`src/rtl/dcache_pkg.sv`:
```
// dcache_pkg: shared types and constants for the write-through data cache.
//   state_t     : controller states (IDLE, REFILL, WRITE)
//   OFFSET_W    : byte-offset bits within a one-word line
//   TAG_W       : tag width for the default geometry
//   byte_enable : byte-lane mask for a word or single-byte store
package dcache_pkg;

    localparam int DATA_WIDTH_DEF = 32;
    localparam int INDEX_W_DEF    = 5;
    localparam int OFFSET_W       = 2;
    localparam int TAG_W          = DATA_WIDTH_DEF - INDEX_W_DEF - OFFSET_W;

    typedef enum logic [1:0] {
        IDLE   = 2'd0,
        REFILL = 2'd1,
        WRITE  = 2'd2
    } state_t;

    // Word accesses enable all four lanes; byte accesses enable only the
    // lane selected by the low address bits.
    function automatic logic [3:0] byte_enable(input logic is_byte,
                                               input logic [OFFSET_W-1:0] offset);
        logic [3:0] be;
        if (is_byte) begin
            be = 4'b0001 << offset;
        end else begin
            be = 4'hF;
        end
        return be;
    endfunction

endpackage

```
`src/rtl/dcache_array.sv`:
```
// dcache_array: valid/tag/data storage for a direct-mapped, one-word-line cache.
// Ports:
//   clk, rst      : clock, asynchronous active-high reset (clears valid bits only)
//   i_rd_index    : combinational read index
//   o_rd_valid    : valid bit of the addressed line
//   o_rd_tag      : stored tag of the addressed line
//   o_rd_data     : stored data word of the addressed line
//   i_wr_en       : write strobe
//   i_wr_index    : line to write
//   i_wr_fill     : 1 = refill (also write tag and set valid)
//   i_wr_tag      : tag written on refill
//   i_wr_be       : byte-lane enables for the data write
//   i_wr_data     : lane-aligned write data
module dcache_array #(
    parameter int DATA_WIDTH = 32,
    parameter int INDEX_W    = 5,
    parameter int TAG_W      = 25
) (
    input  logic                    clk,
    input  logic                    rst,
    input  logic [INDEX_W-1:0]      i_rd_index,
    output logic                    o_rd_valid,
    output logic [TAG_W-1:0]        o_rd_tag,
    output logic [DATA_WIDTH-1:0]   o_rd_data,
    input  logic                    i_wr_en,
    input  logic [INDEX_W-1:0]      i_wr_index,
    input  logic                    i_wr_fill,
    input  logic [TAG_W-1:0]        i_wr_tag,
    input  logic [DATA_WIDTH/8-1:0] i_wr_be,
    input  logic [DATA_WIDTH-1:0]   i_wr_data
);
    localparam int LINES = 1 << INDEX_W;

    logic [LINES-1:0] r_valid;
    logic [TAG_W-1:0] r_tag [LINES];

    always_ff @(posedge clk or posedge rst) begin
        if (rst) begin
            r_valid <= '0;
        end else if (i_wr_en && i_wr_fill) begin
            r_valid[i_wr_index] <= 1'b1;
        end
    end

    // Tags are only meaningful behind a valid bit, so they need no reset.
    always_ff @(posedge clk) begin
        if (i_wr_en && i_wr_fill) begin
            r_tag[i_wr_index] <= i_wr_tag;
        end
    end

    assign o_rd_valid = r_valid[i_rd_index];
    assign o_rd_tag   = r_tag[i_rd_index];

    // One storage array per byte lane so each lane has a single writer.
    genvar gi;
    generate
        for (gi = 0; gi < DATA_WIDTH / 8; gi++) begin : g_lane
            logic [7:0] r_lane [LINES];

            always_ff @(posedge clk) begin
                if (i_wr_en && i_wr_be[gi]) begin
                    r_lane[i_wr_index] <= i_wr_data[gi*8 +: 8];
                end
            end

            assign o_rd_data[gi*8 +: 8] = r_lane[i_rd_index];
        end
    endgenerate

endmodule

```
`src/rtl/dcache_wt.sv`:
```
// dcache_wt: direct-mapped, write-through, no-write-allocate data cache.
// Ports:
//   clk, rst     : clock, asynchronous active-high reset
//   cpu_req_i    : memory-stage access valid
//   cpu_we_i     : 1 = store, 0 = load
//   cpu_byte_i   : 1 = byte access, 0 = word access
//   cpu_addr_i   : byte address
//   cpu_wdata_i  : store data (byte stores use [7:0])
//   cpu_rdata_o  : load data (combinational on a hit)
//   cpu_stall_o  : memory stage must hold
//   mem_req_o/mem_we_o/mem_addr_o/mem_wdata_o/mem_be_o : backing request
//   mem_rdata_i  : refill word
//   mem_ack_i    : one-cycle completion pulse
module dcache_wt
    import dcache_pkg::*;
#(
    parameter int DATA_WIDTH = DATA_WIDTH_DEF,
    parameter int INDEX_W    = INDEX_W_DEF
) (
    input  logic                  clk,
    input  logic                  rst,
    input  logic                  cpu_req_i,
    input  logic                  cpu_we_i,
    input  logic                  cpu_byte_i,
    input  logic [DATA_WIDTH-1:0] cpu_addr_i,
    input  logic [DATA_WIDTH-1:0] cpu_wdata_i,
    output logic [DATA_WIDTH-1:0] cpu_rdata_o,
    output logic                  cpu_stall_o,
    output logic                  mem_req_o,
    output logic                  mem_we_o,
    output logic [DATA_WIDTH-1:0] mem_addr_o,
    output logic [DATA_WIDTH-1:0] mem_wdata_o,
    output logic [3:0]            mem_be_o,
    input  logic [DATA_WIDTH-1:0] mem_rdata_i,
    input  logic                  mem_ack_i
);
    localparam int TAG_WIDTH = DATA_WIDTH - INDEX_W - OFFSET_W;

    state_t                  r_state;
    state_t                  w_state_next;

    logic [OFFSET_W-1:0]     w_offset;
    logic [INDEX_W-1:0]      w_index;
    logic [TAG_WIDTH-1:0]    w_tag;
    logic                    w_rd_valid;
    logic [TAG_WIDTH-1:0]    w_rd_tag;
    logic [DATA_WIDTH-1:0]   w_rd_data;
    logic [DATA_WIDTH-1:0]   w_shifted;
    logic                    w_hit;

    logic                    w_stall;
    logic [DATA_WIDTH-1:0]   w_rdata;
    logic                    w_launch;
    logic                    w_fill;
    logic                    w_store_hit;

    logic                    r_mem_req;
    logic                    r_mem_we;
    logic [DATA_WIDTH-1:0]   r_mem_addr;
    logic [DATA_WIDTH-1:0]   r_mem_wdata;
    logic [3:0]              r_mem_be;
    logic                    r_hit;
    logic [INDEX_W-1:0]      r_index;
    logic [TAG_WIDTH-1:0]    r_tag;

    assign w_offset = cpu_addr_i[OFFSET_W-1:0];
    assign w_index  = cpu_addr_i[INDEX_W+OFFSET_W-1:OFFSET_W];
    assign w_tag    = cpu_addr_i[DATA_WIDTH-1:INDEX_W+OFFSET_W];

    dcache_array #(
        .DATA_WIDTH (DATA_WIDTH),
        .INDEX_W    (INDEX_W),
        .TAG_W      (TAG_WIDTH)
    ) u_array (
        .clk        (clk),
        .rst        (rst),
        .i_rd_index (w_index),
        .o_rd_valid (w_rd_valid),
        .o_rd_tag   (w_rd_tag),
        .o_rd_data  (w_rd_data),
        .i_wr_en    (w_fill | w_store_hit),
        .i_wr_index (r_index),
        .i_wr_fill  (w_fill),
        .i_wr_tag   (r_tag),
        .i_wr_be    (w_fill ? 4'hF : r_mem_be),
        .i_wr_data  (w_fill ? mem_rdata_i : r_mem_wdata)
    );

    assign w_hit     = w_rd_valid && (w_rd_tag == w_tag);
    assign w_shifted = w_rd_data >> {w_offset, 3'b000};

    always_ff @(posedge clk or posedge rst) begin
        if (rst) begin
            r_state <= IDLE;
        end else begin
            r_state <= w_state_next;
        end
    end

    always_comb begin
        w_state_next = r_state;
        w_stall      = 1'b0;
        w_rdata      = '0;
        w_fill       = 1'b0;
        w_store_hit  = 1'b0;
        case (r_state)
            IDLE: begin
                if (cpu_req_i) begin
                    if (cpu_we_i) begin
                        w_stall      = 1'b1;
                        w_state_next = WRITE;
                    end else if (!w_hit) begin
                        w_stall      = 1'b1;
                        w_state_next = REFILL;
                    end else if (cpu_byte_i) begin
                        w_rdata = {{(DATA_WIDTH-8){1'b0}}, w_shifted[7:0]};
                    end else begin
                        w_rdata = w_rd_data;
                    end
                end
            end
            REFILL: begin
                w_stall = 1'b1;
                if (mem_ack_i) begin
                    w_fill       = 1'b1;
                    w_state_next = IDLE;
                end
            end
            WRITE: begin
                w_stall = 1'b1;
                if (mem_ack_i) begin
                    // Hit status is the one captured when the store left IDLE.
                    w_store_hit  = r_hit;
                    w_state_next = IDLE;
                end
            end
            default: begin
                w_state_next = IDLE;
            end
        endcase
    end

    assign w_launch = (r_state == IDLE) && (w_state_next != IDLE);

    // Request latches: captured once when IDLE is left so the CPU side may
    // wander during the stall without disturbing the backing transaction.
    always_ff @(posedge clk or posedge rst) begin
        if (rst) begin
            r_mem_req   <= 1'b0;
            r_mem_we    <= 1'b0;
            r_mem_addr  <= '0;
            r_mem_wdata <= '0;
            r_mem_be    <= 4'h0;
            r_hit       <= 1'b0;
            r_index     <= '0;
            r_tag       <= '0;
        end else if (w_launch) begin
            r_mem_req  <= 1'b1;
            r_mem_we   <= cpu_we_i;
            r_mem_addr <= {cpu_addr_i[DATA_WIDTH-1:OFFSET_W], {OFFSET_W{1'b0}}};
            r_mem_be   <= cpu_we_i ? byte_enable(cpu_byte_i, w_offset) : 4'hF;
            r_hit      <= w_hit;
            r_index    <= w_index;
            r_tag      <= w_tag;
            if (cpu_we_i) begin
                r_mem_wdata <= cpu_byte_i ? {(DATA_WIDTH/8){cpu_wdata_i[7:0]}}
                                          : cpu_wdata_i;
            end
        end else if (r_state != IDLE && mem_ack_i) begin
            r_mem_req <= 1'b0;
        end
    end

    // The FSM is already forced to IDLE by reset; the gate also hides a
    // request presented while reset is held.
    assign cpu_stall_o = w_stall & ~rst;
    assign cpu_rdata_o = rst ? '0 : w_rdata;

    assign mem_req_o   = r_mem_req;
    assign mem_we_o    = r_mem_we;
    assign mem_addr_o  = r_mem_addr;
    assign mem_wdata_o = r_mem_wdata;
    assign mem_be_o    = r_mem_be;

endmodule

```
`config.mk`:
```
export PLATFORM = asap7
export DESIGN_NAME = dcache_wt
export DESIGN_NICKNAME = d
export VERILOG_FILES = /design/src/rtl/dcache_pkg.sv /design/src/rtl/dcache_array.sv /design/src/rtl/dcache_wt.sv
export SDC_FILE = /design/constraint.sdc
export NUM_CORES = 2
export LEC_CHECK = 0
export BUFFER_PORTS_ARGS = -buffer_cell BUFx3_ASAP7_75t_R
export CORE_MARGIN = 1.5
export CORE_UTILIZATION = 41
export CORNER = TC
export CTS_CLUSTER_DIAMETER = 20
export CTS_CLUSTER_SIZE = 20
export DETAILED_ROUTE_END_ITERATION = 7
export PLACE_DENSITY_LB_ADDON = 0.25
export SLEW_MARGIN = 20
export SYNTH_ARGS = -nofsm -noshare
export SYNTH_HDL_FRONTEND = slang
export SYNTH_SLANG_ARGS = --single-unit
```
`constraint.sdc`:
```
# times in ps, capacitances in fF
create_clock -name clk -period 650 [get_ports clk]
set_input_delay 65 -clock clk [delete_from_list [all_inputs] [get_ports clk]]
set_output_delay 65 -clock clk [all_outputs]
set_load 1 [all_outputs]
```
==> flow_summary.yaml <==
outcome:
  outcome: "finished with violations"
  violations: "setup timing"
detailed_routing:
  viasPerCell: 8.61
  wl_per_cell_um: 3.31
  drc: 0
  routed-via-count: 97400
  drt-pass1-iter-count: 4
  drt-initial-drc-count: 2084
  drt_wl_total_um: 37500
  drtAntennaViolNets: 0
sta:
  setup_viol: 31
  fin_ws_ps: -20.1
  finalSetupTns_ps: -288
  maxSlewViolCount: 0
  min_period_over_period_pct: 103
  max_freq_mhz: 1490
  finalHoldViolCount: 0
  rsz0062_at_grt: "true"
  layout_min_cycle_time_ps: 670
  max_slew.worst_pin.slew_ps: 251
  slew_headroom_pct: 21.6
  fin_skew_ps: 16.4
final_layout:
  drive_above_1_share_pct: 36.5
  fill_cells: 15600
  layout.cells.non_filler: 11300
  final_net_count: 10700
  fin_util_pct: 43.3
  area_growth_pct: 4.96
  n_antenna_cell: 0
setup_path:
  worstSetupStartpointType: "input pin"
  cp.required_ps: 585
  cp-end-kind: "primary output"
  worstSetupPathType: "input pin to primary output"
  arrival_ps: 605
  crit_fanout: 48
floorplan:
  io_pins: 205
  die_w_um: 60.5
  die_area_mm2: 0.00366
  coreArea_mm2: 0.00329
  rows: 212
  initial_core_util_pct: 41.2
  die_h_um: 60.5
synth:
  synthTopCellsByCount: "NAND2x1, OA21x2, DFFHQNx1"
  synth.most_common_cell: "NAND2x1"
  avgSynthCellArea_um2: 0.126
  synth_seq_area_share_pct: 42.1
  ys_warn_count: 1
  async_reset_ff_share_pct: 5.35
  synth_area_mm2: 0.00136
  synth_seq_cells: 1927
  ys_top_cells_by_area: "DFFHQNx1, NAND2x1, OA21x2, OA211x2, BUFx2"
  synth_cell_type_count: 45
  yosys.area.top_type_share_pct: 39.2
  yosys.area.top_type: "DFFHQNx1"
  ys.flop_type: "DFFHQNx1"
  synthCells: 10800
grt:
  grt_max_degree: 114
  grt_pass1_wl_um: 53000
  track_usage_pct: 11.7
  grt-ovfl-total: 0
  grt_pass1_vias: 82100
cts:
  cts_made_buffers: 106
  cts-htree-levels: 3
  clk_path_buf_depth: 3
  clock-sinks: 1927
  cts_root_buf: "BUFx16f"
  cts_tree: "built"
  insertion_delay_ps: 115
  clkTransAtPathRegs_ps: 15
power_and_ir_drop:
  vdd_drop_max_mv: 3.75
  leakage_uw: 1.28
  totalPowerFinal_uw: 13700
  p_per_area_mw_per_mm2: 9650
place:
  place.gp.congestion: 0.595
  dp_hpwl_um: 24300
  post-place-ws_ps: -11.6
  placedCellCount: 11000
  io_buffers: 202
job:
  drv_cap: 0
hold_path:
  min_path_type: "input pin to flip-flop"
==> through the flow <==
stage                     hold slack [ps]  area (um^2)
after global routing                 13.0         1420
after floorplan                      50.4         1360
after global placement               52.4         1360
final                                23.3         1420
after CTS                            1.62         1420
after detailed placement             52.6         1360
==> cells by family (layout without fill, tap and decap cells) <==
| logic type | Yosys count | count (layout) | share of synthesized area [%] |
|---|---|---|---|
| other | 2 | 105 | 0.00645 |
| AND/OR/NAND/NOR | 3400 | 3400 | 22.1 |
| XOR/XNOR | 16 | 16 | 0.190 |
| buffers and inverters | 1927 | 1727 | 8.56 |
| AO/OA/AOI/OAI | 3502 | 3502 | 27.0 |
| flip-flops | 1927 | 1927 | 42.1 |
==> state kept, by name (all words and copies together), names as in the netlist <==
name	count
u_array.r_tag	800
mem_wdata_o	32
r_index	4
r_tag	25
r_state	2
u_array.g_lane.r_lane	1024
r_hit	1
mem_req_o	1
mem_be_o	4
u_array.r_valid	32
mem_we_o	1
mem_addr_o	1
==> where the power goes <==
group | internal, uW | switching (uW)
Clock | 1700 | 1220
Sequential | 5700 | 825
Combinational | 2400 | 1880
==> final timing paths <==
kind	startpoint	to	slack, ps	cells after the start
min in group asynchronous	rst	u_array.r_valid[28]$_DFFE_PP0P_	41	5
max reg2reg	u_array.r_tag[31][2]$_DFFE_PP_	r_tag[11]$_DFFE_PP0P_	105	14
min	cpu_addr_i[20]	r_tag[13]$_DFFE_PP0P_	23	5
max in group asynchronous	rst	mem_wdata_o[24]$_DFFE_PP0P_	502	5
max	cpu_addr_i[3]	cpu_rdata_o[10]	-20	14
min reg2reg	u_array.r_tag[3][1]$_DFFE_PP_	u_array.r_tag[3][1]$_DFFE_PP_	53	1
==> critical path, stage by stage <==
cell and delay [ps]:
BUFx12 27, BUFx10 44, AND2x4 44, OA211x2 40, AO21x1 23, OR4x1 41, NAND2x1 16, OA21x2 30
AND4x1 33, AND4x1 54, AND5x2 60, BUFx6f 28, AND3x1 30, BUFx3 19
==> routing by layer <==
layer	up-vias	global-route usage (%)	wire length (um)
M7	-	0	0
M6	0	0	8
M5	6	1.54	706
M4	438	3.26	4440
M3	6219	23.2	17500
M2	55500	29.1	14800
M1	35200	-	-
==> repair_timing <==
action / in CTS / in global routing
hold buffers: 132 / 0
pin swaps: 23 / 10
cloned: 1 / 1
endpoints found under the setup margin: 33 / 33
resized for setup: 29 / 25
endpoints found under the hold margin: 76 / 0
setup buffers: 9 / 2
==> final cells by class <==
class / instances / area, um^2 / area share [%]
multi-input cells: 6918 / 670 / 47.1
clock buffers: 138 / 49.3 / 3.47
well taps: 638 / 18.6 / 1.31
repair buffers: 683 / 69.2 / 4.86
tie cells: 105 / 4.59 / 0.323
flip-flops and latches: 1927 / 571 / 40.1
inverters: 903 / 39.7 / 2.79
clock inverters: 3 / 0.933 / 0.0656
==> layout by cell type, fill, tap and decap left out, drive strengths merged, types with 103 or more instances in the layout <==
master,netlist,final
OA21,1952,1952
BUF,1024,821
TIEHI,1,103
AND3,135,135
OA211,721,721
DFFHQN,1824,1824
NAND2,2382,2382
AO21,619,619
AND2,158,158
OR3,420,420
INV,903,904
OR2,142,142
DFFASRHQN,103,103
No activity file was read; power rests on OpenSTA's default activity.
